===== src/rtl/char_power_ctrl.sv =====
// char_power_ctrl: character power level (SMALL/BIG/FIRE) with grow/shrink
// animations, post-hit invulnerability blink and sticky death.
// Build option: define POWER_FIRE_EN to make the FIRE level reachable via
// touch_flower; without it a flower counts as a mushroom.
module char_power_ctrl #(
  parameter int ANIM_FRAMES   = 24,
  parameter int INVULN_FRAMES = 120,
  parameter int BLINK_DIV     = 4
) (
  input  logic       sys_clk,
  input  logic       RST_N,
  input  logic       frame_tick,
  input  logic       touch_flower,
  input  logic       touch_mushroom,
  input  logic       hit_enemy,
  input  logic       fall_dead,
  output logic [1:0] power_state,
  output logic       char_big,
  output logic       anim_busy,
  output logic       invuln,
  output logic       visible,
  output logic       dead,
  output logic       pickup_ack
);

  localparam int AW = $clog2(ANIM_FRAMES + 1);
  localparam int IW = $clog2(INVULN_FRAMES + 1);
  localparam int BW = (BLINK_DIV > 1) ? $clog2(BLINK_DIV) : 1;

  typedef enum logic [2:0] {
    ST_SMALL, ST_BIG, ST_FIRE, ST_GROW, ST_SHRINK, ST_DEAD
  } state_t;

  typedef enum logic [1:0] {
    PEND_NONE, PEND_MUSH, PEND_FLOW
  } pend_t;

  state_t          state_q, state_d;
  logic            target_fire_q, target_fire_d;
  logic [AW-1:0]   anim_cnt_q, anim_cnt_d;
  logic [1:0]      anim_div_q, anim_div_d;
  logic [IW-1:0]   inv_cnt_q, inv_cnt_d;
  logic [BW-1:0]   blink_div_q, blink_div_d;
  pend_t           pend_q, pend_d;

  logic [1:0]      power_state_q, power_state_d;
  logic            char_big_q, char_big_d;
  logic            anim_busy_q, anim_busy_d;
  logic            invuln_q, invuln_d;
  logic            visible_q, visible_d;
  logic            dead_q, dead_d;
  logic            pickup_ack_q, pickup_ack_d;

  logic            pick_flow;
  logic            pick_any;
  pend_t           pick_in;
  pend_t           pick_now;
  state_t          settle;
  logic            apply_pick;
  logic            anim_load;
  logic            anim_toggle;
  logic            blink_toggle;
  logic            hit_ok;

`ifdef POWER_FIRE_EN
  assign pick_flow = touch_flower;
`else
  assign pick_flow = 1'b0;
`endif
  assign pick_any = touch_flower | touch_mushroom;
  assign hit_ok   = !invuln_q && !anim_busy_q && !dead_q;

  // Flower wins over mushroom when two pickups have to be folded together.
  function automatic pend_t merge_pick(input pend_t a, input pend_t b);
    if (a == PEND_FLOW || b == PEND_FLOW) return PEND_FLOW;
    if (a == PEND_MUSH || b == PEND_MUSH) return PEND_MUSH;
    return PEND_NONE;
  endfunction

  // Classify this cycle's pickup pulse, flower taking priority.
  always_comb begin
    pick_in = PEND_NONE;
    if (pick_flow) pick_in = PEND_FLOW;
    else if (pick_any) pick_in = PEND_MUSH;
  end

  // State register: all flops, async active-low reset.
  always_ff @(posedge sys_clk or negedge RST_N) begin
    if (!RST_N) begin
      state_q       <= ST_SMALL;
      target_fire_q <= 1'b0;
      anim_cnt_q    <= '0;
      anim_div_q    <= '0;
      inv_cnt_q     <= '0;
      blink_div_q   <= '0;
      pend_q        <= PEND_NONE;
      power_state_q <= 2'd0;
      char_big_q    <= 1'b0;
      anim_busy_q   <= 1'b0;
      invuln_q      <= 1'b0;
      visible_q     <= 1'b1;
      dead_q        <= 1'b0;
      pickup_ack_q  <= 1'b0;
    end else begin
      state_q       <= state_d;
      target_fire_q <= target_fire_d;
      anim_cnt_q    <= anim_cnt_d;
      anim_div_q    <= anim_div_d;
      inv_cnt_q     <= inv_cnt_d;
      blink_div_q   <= blink_div_d;
      pend_q        <= pend_d;
      power_state_q <= power_state_d;
      char_big_q    <= char_big_d;
      anim_busy_q   <= anim_busy_d;
      invuln_q      <= invuln_d;
      visible_q     <= visible_d;
      dead_q        <= dead_d;
      pickup_ack_q  <= pickup_ack_d;
    end
  end

  // Next state: event priority, animation/invulnerability timers, pending pickup.
  always_comb begin
    state_d       = state_q;
    target_fire_d = target_fire_q;
    anim_cnt_d    = anim_cnt_q;
    anim_div_d    = anim_div_q;
    inv_cnt_d     = inv_cnt_q;
    blink_div_d   = blink_div_q;
    pend_d        = pend_q;
    anim_load     = 1'b0;
    anim_toggle   = 1'b0;
    blink_toggle  = 1'b0;
    settle        = state_q;
    pick_now      = PEND_NONE;
    apply_pick    = 1'b0;

    if (state_q != ST_DEAD) begin
      if (frame_tick && inv_cnt_q != '0) begin
        inv_cnt_d = inv_cnt_q - IW'(1);
        if (blink_div_q == BW'(BLINK_DIV - 1)) begin
          blink_div_d  = '0;
          blink_toggle = 1'b1;
        end else begin
          blink_div_d = blink_div_q + BW'(1);
        end
      end

      if (fall_dead || (hit_enemy && hit_ok && state_q == ST_SMALL)) begin
        state_d     = ST_DEAD;
        pend_d      = PEND_NONE;
        anim_cnt_d  = '0;
        anim_div_d  = '0;
        inv_cnt_d   = '0;
        blink_div_d = '0;
      end else if (hit_enemy && hit_ok) begin
        state_d    = ST_SHRINK;
        anim_cnt_d = AW'(ANIM_FRAMES);
        anim_div_d = '0;
        anim_load  = 1'b1;
        pend_d     = pick_in;
      end else if (state_q == ST_GROW || state_q == ST_SHRINK) begin
        pick_now = merge_pick(pend_q, pick_in);
        pend_d   = pick_now;
        if (frame_tick) begin
          if (anim_cnt_q <= AW'(1)) begin
            anim_cnt_d = '0;
            anim_div_d = '0;
            pend_d     = PEND_NONE;
            apply_pick = 1'b1;
            if (state_q == ST_GROW) begin
              settle = target_fire_q ? ST_FIRE : ST_BIG;
            end else begin
              settle      = ST_SMALL;
              inv_cnt_d   = IW'(INVULN_FRAMES);
              blink_div_d = '0;
            end
          end else begin
            anim_cnt_d = anim_cnt_q - AW'(1);
            if (anim_div_q == 2'd3) begin
              anim_div_d  = '0;
              anim_toggle = 1'b1;
            end else begin
              anim_div_d = anim_div_q + 2'd1;
            end
          end
        end
      end else begin
        pick_now   = pick_in;
        apply_pick = 1'b1;
      end

      if (apply_pick) begin
        state_d = settle;
        if (settle == ST_SMALL && pick_now != PEND_NONE) begin
          state_d       = ST_GROW;
          target_fire_d = 1'b0;
          anim_cnt_d    = AW'(ANIM_FRAMES);
          anim_div_d    = '0;
          anim_load     = 1'b1;
        end else if (settle == ST_BIG && pick_now == PEND_FLOW) begin
          state_d       = ST_GROW;
          target_fire_d = 1'b1;
          anim_cnt_d    = AW'(ANIM_FRAMES);
          anim_div_d    = '0;
          anim_load     = 1'b1;
        end
      end
    end
  end

  // Outputs: derive next registered output values from the next state.
  always_comb begin
    power_state_d = 2'd0;
    char_big_d    = 1'b0;
    case (state_d)
      ST_BIG: begin
        power_state_d = 2'd1;
        char_big_d    = 1'b1;
      end
      ST_FIRE: begin
        power_state_d = 2'd2;
        char_big_d    = 1'b1;
      end
      ST_GROW: begin
        power_state_d = target_fire_d ? 2'd1 : 2'd0;
        char_big_d    = anim_load ? 1'b1 : (anim_toggle ? ~char_big_q : char_big_q);
      end
      ST_SHRINK: begin
        power_state_d = power_state_q;
        char_big_d    = anim_load ? 1'b0 : (anim_toggle ? ~char_big_q : char_big_q);
      end
      default: begin
        power_state_d = 2'd0;
        char_big_d    = 1'b0;
      end
    endcase
    anim_busy_d  = (state_d == ST_GROW) || (state_d == ST_SHRINK);
    dead_d       = (state_d == ST_DEAD);
    invuln_d     = (state_d != ST_DEAD) && ((state_d == ST_SHRINK) || (inv_cnt_d != '0));
    if (state_d == ST_DEAD || inv_cnt_d == '0) visible_d = 1'b1;
    else visible_d = blink_toggle ? ~visible_q : visible_q;
    pickup_ack_d = (state_q != ST_DEAD) && pick_any;
  end

  assign power_state = power_state_q;
  assign char_big    = char_big_q;
  assign anim_busy   = anim_busy_q;
  assign invuln      = invuln_q;
  assign visible     = visible_q;
  assign dead        = dead_q;
  assign pickup_ack  = pickup_ack_q;

endmodule


===== config.mk =====
export PLATFORM = ihp-sg13g2
export DESIGN_NAME = char_power_ctrl
export DESIGN_NICKNAME = d
export VERILOG_FILES = /design/src/rtl/char_power_ctrl.sv
export SDC_FILE = /design/constraint.sdc
export NUM_CORES = 1
export LEC_CHECK = 0
export BUFFER_PORTS_ARGS = -buffer_cell sg13g2_buf_4
export CORE_ASPECT_RATIO = 0.5
export CORE_MARGIN = 20
export CORE_UTILIZATION = 40
export DETAILED_ROUTE_END_ITERATION = 10
export GPL_ROUTABILITY_DRIVEN = 0
export PLACE_DENSITY = 0.67
export SLEW_MARGIN = 20
export SYNTH_ARGS = -nofsm -noshare
export SYNTH_HDL_FRONTEND = slang
export SYNTH_SLANG_ARGS = --single-unit

===== constraint.sdc =====
create_clock -name sys_clk -period 1.4 [get_ports sys_clk]
set_input_delay 0.28 -clock sys_clk [delete_from_list [all_inputs] [get_ports sys_clk]]
set_output_delay 0.28 -clock sys_clk [all_outputs]
set_load 0.005 [all_outputs]

==> flow_metrics.tcl, run 1 <==
set metrics [dict create \
    outcome "finished with violations" \
    violations "negative setup slack" \
    numClockSinks 30 \
    synth_xor_area_frac 0.0224 \
    clk_pin_slew_ns 0.04 \
    period_minus_slack_ns 1.42 \
    fmax_mhz 702 \
    cts_buffers 9 \
    p_leak_nw 236 \
    yosysSeqAreaShare 0.454 \
    synth_area_sq_mm 0.00324 \
    routedLengthmetal2_um 3670 \
    cp_cell_sequence "nor4_2 -> buf_2 -> buf_1 -> nand3_1 -> a21oi_2 -> o21ai_1 -> a22oi_1 -> o21ai_1 -> nor4_2 -> a21oi_1" \
    metal3_length_um 2880 \
    rsz0062_at_grt "yes" \
    grt_usage 0.0587 \
    first_global_vias 1934 \
    synth-seq-cells 30 \
    critPathSlowestCell "dfrbpq_2" \
    max_stage_delay_ns 0.19 \
    final_common_cell "buf_1" \
    grt_pass1_wl_um 11800 \
    r2r_slack_ns -0.02 \
    start_util 0.423 \
    power.density_mw_per_mm2 411 \
    hold_viol 0 \
    ys_warn_count 1 \
    cp_max_fo 5 \
    area_growth_pct 30.3 \
    grt_max_degree 9 \
    synth_compound_area_frac 0.181 \
    drt-vias-per-instance 5.97 \
    final_cells 319 \
    fillCellCount 441 \
    fp.dieW_um 167 \
    vias 1906 \
    first_pass_iters 4 \
    gr-total-overflow 0 \
    worstHoldPathType "input port to async pin" \
    fin_setup_tns_ns -0.0481 \
    worst_slack_ns -0.0248 \
    synth.avg_cell_area_sq_um 15.2 \
    hpwl_um 5220 \
    drc_errors 0 \
    critical_path_class "flop to flop" \
    core_area_sq_mm 0.00766 \
    mostFrequentLayoutCells "75 x buf_1, 28 x o21ai_1, 25 x dfrbpq_1" \
    drive_gt1_frac 0.201 \
    place_area_sq_mm 0.00394 \
    crit_required_ns 1.50 \
    antenna_found_initial 0 \
    slew_headroom 0.913 \
    worst_r2r_startpoint "anim_cnt_q[4]$_DFFE_PN0P_" \
    synthMuxAreaShare 0 \
    diodes 0 \
    drv_fanout 0 \
    dp_cells 297 \
    final_area_sq_mm 0.00422 \
    critPathArrivalTime_ns 1.52 \
    wl_metal4_um 417 \
    worstReg2RegEnd "invuln$_DFF_PN0_" \
    synthesis.nets 220 \
    fin_crit_sh 1.02 \
    synth_simple_gate_area_frac 0.288 \
    final-setup-viol-count 2 \
    crit_family "compound AO/OA/AOI/OAI gates" \
    nWellTaps 0 \
    finalMaxSlewViolations 0 \
    startpoint_type "flop" \
    htree_levels 3 \
    drt_wl_total_um 6980 \
    r2r_cells 10 \
    io_pins 15 \
    drtIter0Drc 105 \
    cts_tree "built" \
    ant_nets 0 \
    wl_per_cell_um 21.9 \
    root_buffer "buf_4" \
    tightest_slew_ns 0.218 \
    pre_cts_ws_ns -0.128 \
    ys_types 34 \
    numPortBuffers 14 \
    synthesis.instances 213 \
    synth_comb_area_leader "simple AND/OR/NAND/NOR gates" \
    fp.dieH_um 104 \
    drv_cap 0 \
    rows 16 \
    dieArea_sq_mm 0.0173 \
    finish.utilization 0.551 \
    nets 326 \
    cts_buffer_depth 2 \
    clock_skew_ns 0.00939 \
    critPathBufInv 2 \
    cp-end-kind "flop" \
    ir_worst_vdd_mv 5.34 \
    clk_latency_ns 0.23 \
]
-- timing repair --
action                     4_1_cts  5_1_grt
hold buffers                     0        0
resized for setup                9       10
pin swaps                       14       18
setup endpoints to repair        8       15
setup buffers                    8        3
-- metal layers --
layer   GRT usage  part of all wire  vias to the layer above
Metal5          0            0.0027                        -
Metal1          -                 -                      986
Metal2      0.156              0.53                      849
Metal4          0             0.060                        2
Metal3     0.0877              0.41                       69
-- synth_stat cells --
| cell | instances | area share |
|---|---|---|
| nand3_1 | 11 | 0.031 |
| nor4_2 | 3 | 0.020 |
| nor2_1 | 17 | 0.038 |
| buf_1 | 1 | 0.0022 |
| nor2b_2 | 1 | 0.0039 |
| inv_1 | 13 | 0.022 |
| nand2_2 | 1 | 0.0034 |
| and3_1 | 2 | 0.0078 |
| a21oi_2 | 1 | 0.0045 |
| buf_8 | 1 | 0.0073 |
| buf_2 | 1 | 0.0028 |
| and2_1 | 8 | 0.022 |
| or3_1 | 2 | 0.0078 |
| xor2_1 | 3 | 0.013 |
| nor2_2 | 2 | 0.0067 |
| dfrbpq_1 | 30 | 0.45 |
| or4_1 | 2 | 0.0090 |
| nand3b_1 | 1 | 0.0039 |
| nor2b_1 | 9 | 0.025 |
| nand2b_1 | 3 | 0.0084 |
| nand4_1 | 4 | 0.013 |
| xnor2_1 | 2 | 0.0090 |
| buf_16 | 1 | 0.014 |
| a21oi_1 | 18 | 0.050 |
| and4_1 | 3 | 0.013 |
| o21ai_1 | 28 | 0.078 |
| or2_1 | 5 | 0.014 |
| nor3_1 | 6 | 0.017 |
| a21o_1 | 6 | 0.024 |
| inv_2 | 1 | 0.0022 |
| buf_4 | 1 | 0.0045 |
| nand2_1 | 19 | 0.043 |
| a22oi_1 | 6 | 0.020 |
| a221oi_1 | 1 | 0.0045 |
-- worst max-delay path by stage --
stage	startpoint	endpoint	slack, ns	depth (start not counted)
finish	anim_cnt_q[4]$_DFFE_PN0P_	invuln$_DFF_PN0_	-0.02	10
global route	anim_cnt_q[2]$_DFFE_PN0P_	char_big$_DFF_PN0_	-0.14	9
CTS	anim_cnt_q[4]$_DFFE_PN0P_	invuln$_DFF_PN0_	-0.02	10
detailed placement	hit_enemy	invuln$_DFF_PN0_	-0.13	10
global placement	hit_enemy	power_state[0]$_DFFE_PN0N_	-0.12	9
floorplan	hit_enemy	invuln$_DFF_PN0_	-0.007	10
-- metrics by stage --
step | hold WS (ns) | power, mW
after CTS | 0.244 | 1.75
final | 0.253 | 1.73
after detailed placement | 0.286 | 1.28
after global placement | 0.281 | 1.28
after floorplan | 0.270 | 1.22
after global routing | 0.236 | 1.81
-- power by group --
group | total [mW] | internal [mW] | switching [mW]
logic | 0.111 | 0.0481 | 0.0629
clock network | 0.456 | 0.239 | 0.217
registers | 1.17 | 1.16 | 0.00875
total | 1.73 | 1.45 | 0.288
-- layout make-up --
cell class / count / area, sq um / share of cell area
clock buffer: 9 / 131 / 0.0309
inverter: 14 / 78.0 / 0.0185
clock inverter: 2 / 10.9 / 0.00258
timing repair buffer: 100 / 862 / 0.204
sequential: 30 / 1480 / 0.350
multi-input combinational: 164 / 1660 / 0.394
-- sequential cells by signal (all words and copies together) (netlist names) --
name / flops
anim_busy: 1
anim_cnt_q: 5
anim_div_q: 2
blink_div_q: 2
char_big: 1
dead: 1
inv_cnt_q: 7
invuln: 1
pend_q: 2
pickup_ack: 1
power_state: 2
state_q: 3
target_fire_q: 1
visible: 1
-- worst reg2reg max path, stage by stage (launching register included) --
cell and delay [ns]:
dfrbpq_2 0.19, nor4_2 0.13, buf_2 0.13, buf_1 0.08, nand3_1 0.08, a21oi_2 0.12
o21ai_1 0.08, a22oi_1 0.10, o21ai_1 0.12, nor4_2 0.18, a21oi_1 0.10
-- logic make-up (layout without fill, tap and decap cells) --
| group | count (synthesis) | after routing |
|---|---|---|
| DFF | 30 | 30 |
| xor gates and xnor gates | 5 | 5 |
| and+or+nand+nor | 99 | 99 |
| AOI/OAI and AO/OA | 60 | 60 |
| buffers and inverters | 19 | 125 |
(Power assumes the default switching activity.)
==> inputs of run 2 (changes only) <==
ABC_AREA = 1   (was default)
BUFFER_PORTS_ARGS = -buffer_cell sg13g2_buf_1   (was -buffer_cell sg13g2_buf_4)
==> flow_metrics.tcl, run 2 <==
set metrics [dict create \
    r2r_slack_ns -0.02 \
    period_minus_slack_ns 1.42 \
    holdWs_ns 0.308 \
    clkPwrFrac 0.195 \
    hpwl_um 5100 \
    p_int_mw 1.77 \
    diodes 0 \
    worst_slack_ns -0.0211 \
    swShare 0.247 \
    hold_viol 0 \
    seq_power_share 0.582 \
    multiInputGateArea_sq_mm 0.00176 \
    clock_skew_ns 0.00539 \
    first_pass_iters 4 \
    critPathLaunch "state_q[0]$_DFF_PN0_" \
    htree_levels 3 \
    pre_cts_ws_ns -0.0524 \
    fin_setup_tns_ns -0.0772 \
    yosysSeqAreaShare 0.432 \
    worst_r2r_startpoint "state_q[0]$_DFF_PN0_" \
    critPathArrivalTime_ns 1.53 \
    yosys.area.top_type "dfrbpq_1" \
    fp.dieH_um 105 \
    start_util 0.433 \
    antenna_found_initial 0 \
    slew_headroom 0.910 \
    drv_cap 0 \
    finalMaxSlewViolations 0 \
    numClockSinks 30 \
    drt_wl_total_um 7020 \
    cts_hold_buf 0 \
    power.density_mw_per_mm2 549 \
    cp-end-kind "flop" \
    place_area_sq_mm 0.00380 \
    crit_path_end "invuln$_DFF_PN0_" \
    synth_flop_cell "dfrbpq_1" \
    wl_metal4_um 461 \
    synthesis.nets 272 \
    rsz0062_at_grt "yes" \
    nWellTaps 0 \
    violations "negative setup slack" \
    final_area_sq_mm 0.00427 \
    synth_common_cells "60 x nand2_1, 42 x inv_1, 34 x nor2_1" \
    synth_area_sq_mm 0.00341 \
    first_global_vias 1874 \
    final-setup-viol-count 6 \
    yosysMostFrequentCell "nand2_1" \
    p_comb_frac 0.223 \
    mostFrequentLayoutCells "80 x buf_1, 49 x nand2_1, 43 x inv_1" \
    dieArea_sq_mm 0.0179 \
    ys_types 26 \
    worstHoldPathType "flop to flop" \
    synthesis.instances 265 \
    routedLengthmetal2_um 3550 \
    ant_nets 0 \
    cp_max_fo 4 \
    grt_pass1_wl_um 10500 \
    fp.dieW_um 170 \
    fmax_mhz 704 \
    root_buffer "buf_4" \
    largest_reg_flops 7 \
    fillCellCount 459 \
    synth-seq-cells 30 \
    vias 1994 \
    startpoint_type "flop" \
    outcome "finished with violations" \
    final_common_cell "buf_1" \
    numPortBuffers 14 \
    drive_gt1_frac 0.209 \
    grt_usage 0.0520 \
    r2r_cells 13 \
    drtIter0Drc 169 \
    grt_max_degree 9 \
    reg_top3 "inv_cnt_q: 7 flops, anim_cnt_q: 5 flops, state_q: 3 flops" \
    drt-vias-per-instance 5.55 \
    seqCellArea_sq_mm 0.00148 \
    metal3_length_um 3000 \
    ir_worst_vdd_mv 4.03 \
    worstReg2RegEnd "invuln$_DFF_PN0_" \
    gr-total-overflow 0 \
    synth_top_cell_area_share 0.432 \
    tightest_slew_ns 0.225 \
    regMostFlops "inv_cnt_q" \
    drv_fanout 0 \
    power.switching_uw 579 \
    crit_required_ns 1.51 \
    cts_buffer_depth 2 \
    fin_crit_sh 1.02 \
    ys_warn_count 1 \
    cts_tree "built" \
    clk_latency_ns 0.23 \
    wl_per_cell_um 19.6 \
    power_mw 2.34 \
    cts_buffers 9 \
    area_growth_pct 25.4 \
    io_pins 15 \
    rows 16 \
    core_area_sq_mm 0.00787 \
    synth_area_leaders "dfrbpq_1 43%, nand2_1 13%, nor2_1 7.2%" \
    synth.avg_cell_area_sq_um 12.9 \
    drc_errors 0 \
    clk_pin_slew_ns 0.04 \
    nets 366 \
    critical_path_class "flop to flop" \
    p_leak_nw 243 \
]
[run 2: changes by cell type after synthesis, sizes merged, moves of 4 or more]
cell   before  now
o21ai      28   11
nor2       19   43
and2        8    1
buf         5    1
nor2b      10    6
nand2      20   71
a21o        6    0
or2         5    0
inv        14   47
[run 2: power by group through the flow]
| stage | registers (mW) | logic [mW] | clock network [mW] |
|---|---|---|---|
| 2_1_floorplan | 1.36 | 0.298 | 0 |
| 3_3_place_gp | 1.37 | 0.408 | 0 |
| 3_5_place_dp | 1.38 | 0.412 | 0 |
| 4_1_cts | 1.36 | 0.416 | 0.471 |
| 5_1_grt | 1.37 | 0.587 | 0.515 |
| 6_report | 1.36 | 0.523 | 0.457 |
[run 2: how the worst min path moves through the flow]
stage | start | to | slack, ns | depth (start not counted)
floorplan | blink_div_q[0]$_DFFE_PN0P_ | blink_div_q[0]$_DFFE_PN0P_ | 0.27 | 2
global placement | power_state[1]$_DFFE_PN0N_ | power_state[1]$_DFFE_PN0N_ | 0.29 | 2
detailed placement | power_state[1]$_DFFE_PN0N_ | power_state[1]$_DFFE_PN0N_ | 0.29 | 2
CTS | power_state[1]$_DFFE_PN0N_ | power_state[1]$_DFFE_PN0N_ | 0.31 | 2
global route | power_state[1]$_DFFE_PN0N_ | power_state[1]$_DFFE_PN0N_ | 0.32 | 2
finish | power_state[1]$_DFFE_PN0N_ | power_state[1]$_DFFE_PN0N_ | 0.31 | 2
[run 2: cell families (layout without fill, tap and decap cells)]
logic type / count (synthesis) / after routing / synth area share
xor+xnor: 4 / 4 / 0.0170
simple gates: 150 / 150 / 0.373
buf+inv: 48 / 142 / 0.0820
flops: 30 / 30 / 0.432
compound gates: 33 / 33 / 0.0959
[run 2: area by class of cell]
| class | instances | area share |
|---|---|---|
| timing repair buffer | 84 | 0.144 |
| inverter | 47 | 0.0641 |
| clock inverter | 2 | 0.00255 |
| multi-input combinational | 187 | 0.412 |
| clock buffer | 9 | 0.0306 |
| sequential | 30 | 0.346 |
[run 2: routing by layer]
layer | global-route usage | share of wire
Metal4 | 0.00157 | 0.066
Metal3 | 0.0869 | 0.43
Metal2 | 0.124 | 0.51
Metal5 | 0 | 0
[run 2: critical path, cell delays in order, from the launching register on]
cell	delay [ns]
dfrbpq_2	0.20
nand3_1	0.17
buf_1	0.12
a21oi_2	0.08
o21ai_1	0.10
inv_1	0.09
buf_1	0.09
nor3_2	0.03
nor2b_1	0.08
nand2_1	0.09
nor2_2	0.07
nand3_1	0.09
nand2_2	0.05
nand2_2	0.04
[run 2: timing repair]
action | in CTS | in global routing
endpoints found under the setup margin | 2 | 12
gates resized for setup | 0 | 30
endpoints found under the hold margin | 0 | 0
pin swaps | 2 | 17
setup buffers | 0 | 30
[run 2: metrics by stage]
stage / std cells / utilization
after floorplan: 265 / -
after global placement: 319 / 0.483
after detailed placement: 319 / 0.483
after CTS: 330 / 0.501
after global routing: 359 / 0.543
final: 359 / 0.543
